`src/rtl/sw_handshake_driver.sv`:
```
// sw_handshake_driver
// Board-side producer for the CPU switch-input handshake (sw8 strobe + sws bus).
// Synchronises and debounces a raw push-button and raw slide switches. Each
// accepted press captures the switches into sws, waits one setup cycle, then
// raises sw8 while sws stays frozen.
//
// Optional build macro AUTO_RELEASE_EN: sw8 drops after PULSE_CYCLES cycles
// even while the key is still held; the FSM then parks in WAIT_RELEASE until
// the debounced key goes low.

module sw_handshake_driver #(
  parameter int n            = 8,
  parameter int DB_CYCLES    = 16,
  parameter int CNT_W        = 4,
  parameter int PULSE_CYCLES = 8
) (
  input  logic             clk,
  input  logic             reset,
  input  logic             key_raw,
  input  logic [n-1:0]     sw_raw,
  output logic             sw8,
  output logic [n-1:0]     sws,
  output logic [CNT_W-1:0] press_cnt,
  output logic             busy
);

  localparam int DB_W = $clog2(DB_CYCLES);
`ifdef AUTO_RELEASE_EN
  localparam int PW   = (PULSE_CYCLES > 1) ? $clog2(PULSE_CYCLES) : 1;
`endif

  typedef enum logic [1:0] {
    ST_IDLE         = 2'd0,
    ST_CAPTURE      = 2'd1,
    ST_ASSERT       = 2'd2
`ifdef AUTO_RELEASE_EN
    ,ST_WAIT_RELEASE = 2'd3
`endif
  } state_t;

  // Synchroniser chains
  logic           r_key_s1;
  logic           r_key_s2;
  logic [n-1:0]   r_sw_s1;
  logic [n-1:0]   r_sw_s2;

  // Debounce
  logic           r_key_db;
  logic [DB_W-1:0] r_db_cnt;

  // Handshake FSM and its registered outputs
  state_t           r_state;
  state_t           w_state_nxt;
  logic             r_sw8;
  logic             w_sw8_nxt;
  logic [n-1:0]     r_sws;
  logic [n-1:0]     w_sws_nxt;
  logic [CNT_W-1:0] r_press_cnt;
  logic [CNT_W-1:0] w_press_cnt_nxt;
`ifdef AUTO_RELEASE_EN
  logic [PW-1:0]    r_pulse_cnt;
  logic [PW-1:0]    w_pulse_cnt_nxt;
`endif

  // Two-flop synchronisers for the key and every switch bit. The switches are
  // quasi-static, so a per-bit chain is enough: the bus is only sampled long
  // after the operator has set it.
  always_ff @(posedge clk or negedge reset) begin
    // NOTE: sequential state uses non-blocking assignments so every flop
    // samples pre-edge values regardless of statement order.
    if (!reset) begin
      r_key_s1 <= 1'b0;
      r_key_s2 <= 1'b0;
      r_sw_s1  <= '0;
      r_sw_s2  <= '0;
    end else begin
      r_key_s1 <= key_raw;
      r_key_s2 <= r_key_s1;
      r_sw_s1  <= sw_raw;
      r_sw_s2  <= r_sw_s1;
    end
  end

  // Debounce: accept a new key level only after DB_CYCLES consecutive
  // synchronised samples disagree with the current debounced level.
  always_ff @(posedge clk or negedge reset) begin
    if (!reset) begin
      r_key_db <= 1'b0;
      r_db_cnt <= '0;
    end else if (r_key_s2 == r_key_db) begin
      r_db_cnt <= '0;
    end else if (r_db_cnt == DB_W'(DB_CYCLES - 1)) begin
      r_key_db <= r_key_s2;
      r_db_cnt <= '0;
    end else begin
      r_db_cnt <= r_db_cnt + DB_W'(1);
    end
  end

  // FSM state and registered handshake outputs.
  always_ff @(posedge clk or negedge reset) begin
    if (!reset) begin
      r_state     <= ST_IDLE;
      r_sw8       <= 1'b0;
      r_sws       <= '0;
      r_press_cnt <= '0;
`ifdef AUTO_RELEASE_EN
      r_pulse_cnt <= '0;
`endif
    end else begin
      r_state     <= w_state_nxt;
      r_sw8       <= w_sw8_nxt;
      r_sws       <= w_sws_nxt;
      r_press_cnt <= w_press_cnt_nxt;
`ifdef AUTO_RELEASE_EN
      r_pulse_cnt <= w_pulse_cnt_nxt;
`endif
    end
  end

  // Next-state and next-output logic for the handshake.
  always_comb begin
    // NOTE: every signal gets a default first so no path leaves it unassigned,
    // which would otherwise infer a latch.
    w_state_nxt     = r_state;
    w_sw8_nxt       = r_sw8;
    w_sws_nxt       = r_sws;
    w_press_cnt_nxt = r_press_cnt;
`ifdef AUTO_RELEASE_EN
    w_pulse_cnt_nxt = r_pulse_cnt;
`endif

    case (r_state)
      ST_IDLE: begin
        w_sw8_nxt = 1'b0;
        // Every path back into IDLE requires key_db low, and a new rise needs
        // DB_CYCLES more samples, so key_db high here is always a fresh press.
        if (r_key_db) begin
          w_sws_nxt       = r_sw_s2;
          w_press_cnt_nxt = r_press_cnt + CNT_W'(1);
          w_state_nxt     = ST_CAPTURE;
        end
      end

      // One setup cycle with sws already valid and sw8 still low.
      ST_CAPTURE: begin
        w_sw8_nxt   = 1'b1;
        w_state_nxt = ST_ASSERT;
`ifdef AUTO_RELEASE_EN
        w_pulse_cnt_nxt = '0;
`endif
      end

      ST_ASSERT: begin
        if (!r_key_db) begin
          w_sw8_nxt   = 1'b0;
          w_state_nxt = ST_IDLE;
        end
`ifdef AUTO_RELEASE_EN
        else if (r_pulse_cnt == PW'(PULSE_CYCLES - 1)) begin
          w_sw8_nxt   = 1'b0;
          w_state_nxt = ST_WAIT_RELEASE;
        end else begin
          w_pulse_cnt_nxt = r_pulse_cnt + PW'(1);
        end

      end

      // Strobe already dropped; hold off new presses until the key is released.
      ST_WAIT_RELEASE: begin
        w_sw8_nxt = 1'b0;
        if (!r_key_db) begin
          w_state_nxt = ST_IDLE;
        end
`endif
      end

      default: begin
        w_sw8_nxt   = 1'b0;
        w_state_nxt = ST_IDLE;
      end
    endcase
  end

  assign sw8       = r_sw8;
  assign sws       = r_sws;
  assign press_cnt = r_press_cnt;
  assign busy      = (r_state != ST_IDLE);

endmodule

```
`config.mk`:
```
export PLATFORM = ihp-sg13g2
export DESIGN_NAME = sw_handshake_driver
export DESIGN_NICKNAME = d
export VERILOG_FILES = /design/src/rtl/sw_handshake_driver.sv
export SDC_FILE = /design/constraint.sdc
export NUM_CORES = 1
export LEC_CHECK = 0
export BUFFER_PORTS_ARGS = -buffer_cell sg13g2_buf_2
export CAP_MARGIN = 10
export CELL_PAD_IN_SITES_DETAIL_PLACEMENT = 0
export CELL_PAD_IN_SITES_GLOBAL_PLACEMENT = 2
export CORE_MARGIN = 22
export CORE_UTILIZATION = 43
export DETAILED_ROUTE_END_ITERATION = 7
export PLACE_DENSITY_LB_ADDON = 0.05
export SETUP_SLACK_MARGIN = 0.4
export SKIP_LAST_GASP = 1
export SYNTH_ARGS = -nofsm -noshare
export SYNTH_HDL_FRONTEND = slang
export SYNTH_SLANG_ARGS = --single-unit
```
`constraint.sdc`:
```
create_clock -name clk -period 1 [get_ports clk]
set_input_delay 0.05 -clock clk [delete_from_list [all_inputs] [get_ports clk]]
set_output_delay 0.05 -clock clk [all_outputs]
set_load 0.1 [all_outputs]
```
==> flow_summary.yaml, run 1 <==
run_status:
  status: "finished clean"
global_routing:
  use_metal3_pct: 5.61
  metal4_track_demand_over_resource_pct: 0
  gr-usage-all-layers_pct: 3.54
  grt_remaining_overflow: 0
  first_global_vias: 770
  number_of_antenna_violations_at_the_first_check_in_global_routing: 0
  grt_start_max_net_pins: 9
  grt_util_metal2_pct: 8.97
  gr-max-usage-layer: "Metal2"
  grt_first_pass_wirelength_mm: 4.95
critical_path:
  r2r_start: "r_state[0]"
  timing_worst_setup_path_type: "reg -> reg"
  cp-end-kind: "flop"
  worstPathArrival_ps: 840
  critical_path_start_type: "flop"
  cp.required_ps: 1100
  timing.critical_path.fanout_max: 7
  timing.critical_path.from: "r_state[0]"
  worst-r2r-cell-count: 4
  r2r_end: "sws[4]"
  crit_path_end: "sws[4]"
  r2r_setup_slack_ps: 260
power_and_ir_drop:
  max-vdd-ir-drop_mv: 6.39
  p_per_area_nw_per_um2: 796
  static-leakage-power_nw: 145
clocking:
  cts_tree: "done"
  cts.path.max_buffers: 2
  clkLatencyLatePin_ps: 220
  number_of_buffers_added_by_the_clock_tree_synthesis_step: 9
  worst_setup_hold_path_clk_slew_ps: 40
  cts_sinks: 38
  cts_htree_levels: 3
  clock-root-buffer: "buf_4"
die:
  die_width_microns: 118
  row_count: 19
  io_pins: 25
  design.die.area_sq_um: 13900
  num_tap_cells: 0
  dieHeight_microns: 118
  start_util_pct: 44.4
  core_area_sq_um: 5270
place:
  dpl.hpwl_mm: 2.17
  post-place-cells: 104
  dpl_worst_slack_ps: 183
  place_congestion: 0.495
  placed_area_sq_um: 2630
  port_buffers: 24
min_path:
  min-delay-path-class: "in -> async"
layout:
  final-instance-count-excl-fill: 154
  antenna_cells_inserted: 0
  final_instance_area_sq_um: 3700
  finalNetCount: 160
  final_core_util_pct: 70.1
  final_common_cell: "buf_1"
  signed_area_change_from_the_synthesized_netlist_to_the_final_layout_pct: 58.0
  layout-drive-gt1-share_pct: 44.2
  layout_common_cells: "buf_1 (26), dfrbpq_2 (20), dfrbpq_1 (18), buf_2 (14), buf_16 (12)"
drt:
  drt_iter0_drc: 33
  antenna_violating_nets_post_route: 0
  routedWlPerCell_microns: 21.5
  route.final.wire_length_mm: 3.31
  vias: 730
  drc_violations: 0
  routed_vias_inst: 4.74
  first_pass_iters: 4
synth:
  synth.cell_area_sq_um: 2340
  synth.area.mux_share_pct: 7.83
  postSynthAreaPerCell_sq_um: 31.2
  synth_cell_types: 16
  postSynthRegisterBits: 38
  synthSimpleGateAreaFrac_pct: 6.20
  synth-warning-count: 1
  synth.yosys.seq_area_share_pct: 79.5
  synth_compound_area_share_pct: 0
  postSynthNetCount: 86
  post_synth_xor_area_fraction_pct: 4.96
  synth_comb_area_leader: "multiplexers"
  synth_cells: 75
sta:
  period_share_pct: 73.8
  fanout_violations: 0
  finClkSkew_ps: 4.74
  report.final.setup_viol: 0
  hold_violations: 0
  period_minus_slack_ps: 738
  worst_pin_slew_ps: 166
  post-route-worst-setup-slack_ps: 262
  timing.final.max_slew_violations: 0
  setup_repair_after_global_routing_missed_its_margin: "yes"
  setup_total_negative_slack_ps: 0
  clock.fmax_ghz: 1.36
  worst_slew_margin_rel_pct: 93.4
job:
  cap_violations: 0
-- sequential cells by signal, indices dropped and copies added (netlist names) --
name	cells
press_cnt	4
sw8	1
r_sw_s2	8
r_state	2
r_key_db	1
r_sw_s1	8
r_key_s1	1
sws	8
r_key_s2	1
r_db_cnt	4
-- how the worst min path moves through the flow --
stage | slack, ps | to | start | depth (start not counted)
floorplan | 80 | r_key_s1 | key_raw | 0
global placement | 140 | r_key_s1 | key_raw | 1
detailed placement | 140 | r_sw_s1[2] | sw_raw[2] | 1
CTS | 60 | sws[2] | reset | 1
global route | 60 | r_sw_s2[1] | reset | 1
finish | 60 | sws[2] | reset | 1
-- worst max-delay path: stages (launching register included) --
cell	delay, ps
dfrbpq_2	190
nor2_2	100
nand2_2	100
buf_8	110
mux2_1	130
-- cells by family after synthesis --
family | count (synthesis)
flip-flops | 38
AND/OR/NAND/NOR | 16
multiplexers | 10
XOR/XNOR | 8
buffers and inverters | 3
-- area by class of cell --
class,instances,area [sq um]
clock buffers,14,167
multi-input cells,34,445
fillers,206,1580
repair buffers,64,1160
inverters,2,18.1
clock inverters,2,10.9
flip-flops and latches,38,1900
-- synth_stat cells (all sizes together) --
| cell type | instances | area share, % |
|---|---|---|
| and2 | 2 | 0.78 |
| buf | 1 | 1.0 |
| dfrbpq | 38 | 80 |
| inv | 2 | 0.47 |
| mux2 | 10 | 7.8 |
| nand2 | 2 | 0.78 |
| nand2b | 1 | 0.39 |
| nand3 | 2 | 0.78 |
| nand4 | 3 | 1.4 |
| nor2 | 5 | 1.7 |
| nor2b | 1 | 0.39 |
| xnor2 | 6 | 3.7 |
| xor2 | 2 | 1.2 |
-- stage by stage --
step / power, mW / hold WS [ps]
after floorplan: 2.15 / 82.2
after global placement: 2.19 / 141
after detailed placement: 2.19 / 142
after CTS: 2.96 / 56.7
after global routing: 3.03 / 55.3
final: 2.94 / 63.9
-- metal layers --
metal / vias up / routed length [microns]
Metal2: 288 / 1840
Metal5: - / 0
Metal4: 0 / 53
Metal1: 436 / -
Metal3: 6 / 1420
-- what timing repair did --
action                                  4_1_cts  5_1_grt
endpoints found under the hold margin         9        0
setup buffers                                 5       20
hold buffers                                  9        0
pin swaps                                     6        7
resized for setup                            38       16
endpoints found under the setup margin       31       34
-- report_power, final --
part | switching (mW) | internal, mW
combinational | 0.0509 | 0.0657
sequential | 0.0142 | 2.09
clock | 0.332 | 0.391
total | 0.398 | 2.54
(Power assumes the default switching activity.)
==> run 2, diff against run 1 <==
Settings changed: CORE_UTILIZATION 43 to 40.
Clock period 1 ns to 0.8 ns, I/O delays scaled along.
==> flow_summary.yaml, run 2 (synthesis results as in run 1) <==
die:
  dieHeight_microns: 120
  row_count: 20
  die_width_microns: 120
  design.die.area_sq_um: 14500
  start_util_pct: 40.6
  core_area_sq_um: 5770
  io_pins: 25
  num_tap_cells: 0
critical_path:
  timing.critical_path.fanout_max: 7
  worstPathArrival_ps: 870
  critical_path_start_type: "flop"
  timing.critical_path.from: "r_state[1]"
  r2r_start: "r_state[1]"
  cp-end-kind: "flop"
  worst-r2r-cell-count: 5
  timing_worst_setup_path_type: "reg -> reg"
  cp.required_ps: 900
sta:
  setup_repair_after_global_routing_missed_its_margin: "yes"
  setup_total_negative_slack_ps: 0
  worst_slew_margin_rel_pct: 91.2
  worst_pin_slew_ps: 220
  report.final.setup_viol: 0
  fanout_violations: 0
  whs_ps: 42.4
  finClkSkew_ps: 4.53
  post-route-worst-setup-slack_ps: 38.7
  hold_violations: 0
  clock.fmax_ghz: 1.31
  timing.final.max_slew_violations: 0
  period_minus_slack_ps: 761
  period_share_pct: 95.2
power_and_ir_drop:
  p_per_area_nw_per_um2: 1010
  switching_share_pct: 14.0
  power.share.clock_pct: 24.9
  static-leakage-power_nw: 174
  design_power_total_mw: 3.70
  max-vdd-ir-drop_mv: 6.87
  p_int_mw: 3.18
  comb_power_share_pct: 4.0
  total_switching_power_mw: 0.517
  power.sequential.fraction_pct: 71.1
drt:
  routed_vias_inst: 4.89
  drc_violations: 0
  first_pass_iters: 4
  antenna_violating_nets_post_route: 0
  drt_iter0_drc: 19
  vias: 753
  route.final.wire_length_mm: 3.54
  routedWlPerCell_microns: 23.0
global_routing:
  grt_remaining_overflow: 0
  first_global_vias: 819
  grt_start_max_net_pins: 9
  number_of_antenna_violations_at_the_first_check_in_global_routing: 0
  grt_first_pass_wirelength_mm: 5.35
  gr-usage-all-layers_pct: 3.66
place:
  dpl_worst_slack_ps: 40.2
  post-place-cells: 108
  port_buffers: 24
  placed_area_sq_um: 2660
  dpl.hpwl_mm: 2.26
  place_congestion: 0.502
clocking:
  cts.path.max_buffers: 2
  cts_sinks: 38
  cts_htree_levels: 3
  worst_setup_hold_path_clk_slew_ps: 40
  number_of_buffers_added_by_the_clock_tree_synthesis_step: 9
  cts_tree: "done"
  clkLatencyLatePin_ps: 220
  clock-root-buffer: "buf_4"
layout:
  layout_common_cells: "buf_1 (30), dfrbpq_2 (19), dfrbpq_1 (19), buf_2 (14), buf_16 (13)"
  final-instance-count-excl-fill: 154
  signed_area_change_from_the_synthesized_netlist_to_the_final_layout_pct: 56.5
  finalNetCount: 160
  layout-drive-gt1-share_pct: 42.9
  final_instance_area_sq_um: 3660
  final_common_cell: "buf_1"
  antenna_cells_inserted: 0
  final_core_util_pct: 63.5
  final.fill_count: 262
job:
  cap_violations: 0
run_status:
  status: "finished clean"
min_path:
  min-delay-path-class: "in -> async"
run 2: area by class of cell:
cell class	count	area (sq um)	area share, %
clock buffer	14	167	4.56
clock inverter	2	10.9	0.297
inverter	2	18.1	0.495
multi-input combinational	34	455	12.4
sequential	38	1900	51.8
timing repair buffer	64	1120	30.5
run 2: routing by layer:
layer   share of wire [%]  global-route usage (%)  vias to the layer above  routed length (microns)
Metal2                 58                    9.63                      313                     2040
Metal1                  -                       -                      436                        -
Metal3                 42                    5.55                        4                     1480
Metal4               0.51                       0                        0                       18
Metal5                  0                       0                        -                        0
run 2: worst paths after layout:
path | end | slack, ps
worst max-delay path | sws[1] | 40
worst min-delay path | r_sw_s2[4] | 40
worst max register to register | sws[1] | 40
worst min register to register | r_sw_s2[5] | 190
max in group asynchronous | sws[0] | 460
min in group clk | r_sw_s2[5] | 190
run 2: critical path: stages (launching register included):
cell and delay (ps):
dfrbpq_2 190, nor2_2 70, buf_2 80, nand2_2 70, buf_8 110, mux2_1 130
run 2: timing repair:
action / in CTS / in global routing
pin swaps: 6 / 3
endpoints found under the hold margin: 9 / 0
hold buffers: 9 / 0
gates resized for setup: 40 / 9
setup buffers: 16 / 5
endpoints found under the setup margin: 34 / 34
run 2: power by group through the flow:
stage	clock [mW]	combinational, mW	sequential (mW)
global route	1.03	0.159	2.63
floorplan	0	0.0158	2.67
finish	0.920	0.149	2.63
global placement	0	0.0890	2.65
CTS	0.945	0.139	2.63
detailed placement	0	0.0908	2.65
==> run 3, diff against run 2 <==
Settings changed: SETUP_SLACK_MARGIN 0.4 to default.
==> flow_summary.yaml, run 3 (synthesis results as in run 1) <==
drt:
  drt_iter0_drc: 11
  vias: 686
  routed_vias_inst: 5.20
  route.final.wire_length_mm: 3.02
  drc_violations: 0
  first_pass_iters: 2
  routedWlPerCell_microns: 22.8
  antenna_violating_nets_post_route: 0
layout:
  finalNetCount: 138
  antenna_cells_inserted: 0
  final_instance_area_sq_um: 2970
  layout-drive-gt1-share_pct: 34.8
  layout_common_cells: "dfrbpq_1 (33), buf_2 (26), buf_4 (11)"
  final_common_cell: "dfrbpq_1"
  signed_area_change_from_the_synthesized_netlist_to_the_final_layout_pct: 26.8
die:
  row_count: 20
  num_tap_cells: 0
  io_pins: 25
  core_area_sq_um: 5770
  design.die.area_sq_um: 14500
  start_util_pct: 40.6
  die_width_microns: 120
  dieHeight_microns: 120
sta:
  period_minus_slack_ps: 750
  worst_slew_margin_rel_pct: 91.2
  finClkSkew_ps: 3.60
  setup_repair_after_global_routing_missed_its_margin: "yes"
  fanout_violations: 0
  post-route-worst-setup-slack_ps: 50.2
  setup_total_negative_slack_ps: 0
  timing.final.max_slew_violations: 0
  whs_ps: 32.9
  worst_pin_slew_ps: 221
  hold_violations: 0
  period_share_pct: 93.7
  report.final.setup_viol: 0
  clock.fmax_ghz: 1.33
global_routing:
  grt_remaining_overflow: 0
  gr-max-usage-layer: "Metal2"
  first_global_vias: 754
  grt_start_max_net_pins: 9
  grt_first_pass_wirelength_mm: 4.83
  use_metal3_pct: 5.25
  metal4_track_demand_over_resource_pct: 0
  grt_util_metal2_pct: 8.22
  gr-usage-all-layers_pct: 3.27
  number_of_antenna_violations_at_the_first_check_in_global_routing: 0
clocking:
  number_of_buffers_added_by_the_clock_tree_synthesis_step: 9
  cts.path.max_buffers: 2
  cts_tree: "done"
  cts_sinks: 38
  cts_htree_levels: 3
  worst_setup_hold_path_clk_slew_ps: 40
  clock-root-buffer: "buf_4"
  clkLatencyLatePin_ps: 210
critical_path:
  path_delay_family: "simple AND/OR/NAND/NOR gates"
  crit_path_cell_trace: "nor2_2 > buf_2 > nand4_1 > xnor2_1"
  crit_path_slowest_cell: "dfrbpq_2"
  timing_worst_setup_path_type: "reg -> reg"
  worstPathArrival_ps: 850
  timing.critical_path.slowest_cell_delay_ps: 190
  r2r_start: "r_state[0]"
  timing.critical_path.from: "r_state[0]"
  critical_path_start_type: "flop"
  cp.required_ps: 900
  timing.critical_path.fanout_max: 3
  cp-end-kind: "flop"
  critical_path.n_buffers_inverters: 1
place:
  dpl.hpwl_mm: 2.14
  place_congestion: 0.489
  port_buffers: 24
  dpl_worst_slack_ps: 15.7
  placed_area_sq_um: 2620
power_and_ir_drop:
  design_power_total_mw: 3.64
  static-leakage-power_nw: 196
  max-vdd-ir-drop_mv: 5.63
  p_per_area_nw_per_um2: 1230
run_status:
  status: "finished clean"
min_path:
  min-delay-path-class: "in -> async"
job:
  cap_violations: 0
[run 3: cell types whose count changed in the layout (fill, tap and decap cells not counted)]
cell	delta
dfrbpq_2	-14
nor2_2	-2
dfrbpq_1	+14
buf_2	+12
nand2_1	+1
buf_4	+2
inv_4	-1
inv_2	-1
buf_1	-21
buf_8	-2
inv_1	+2
buf_16	-13
nand2_2	-1
nor2_1	+2
[run 3: repair_timing]
action | CTS | global route
pin swaps | 1 | 3
resized for setup | 1 | 4
hold buffers | 9 | 0
setup buffers | 1 | 0
hold endpoints to repair | 9 | 0
setup endpoints to repair | 2 | 11
[run 3: layout make-up]
type	count	area (sq um)
clock buffer	14	167
clock inverter	2	10.9
fill	309	2800
inverter	2	10.9
multi-input combinational	34	445
sequential	38	1870
timing repair buffer	42	464
[run 3: per-stage QoR]
stage                     util, %  std cells
after floorplan                 -         75
after global placement       45.4        106
after detailed placement     45.4        106
after CTS                    51.3        132
after global routing         51.4        132
final                        51.4        132
[run 3: per-layer routing]
metal	wire (microns)	vias up
Metal5	0	-
Metal4	0	0
Metal3	1340	0
Metal2	1670	293
Metal1	-	393
[run 3: final timing paths]
kind                       cells after the start  slack [ps]      endpoint
min in group clk                               0         190    r_sw_s2[3]
hold / removal                                 1          30    r_sw_s2[3]
setup / recovery                               4          50  press_cnt[2]
max in group asynchronous                      3         480      r_key_s1
setup reg to reg                               4          50  press_cnt[2]
hold reg to reg                                0         190    r_sw_s2[3]
[run 3: power by group]
part	internal, mW	switching [mW]
registers	2.60	0.0164
logic	0.0581	0.0593
clock network	0.489	0.418
total	3.15	0.494
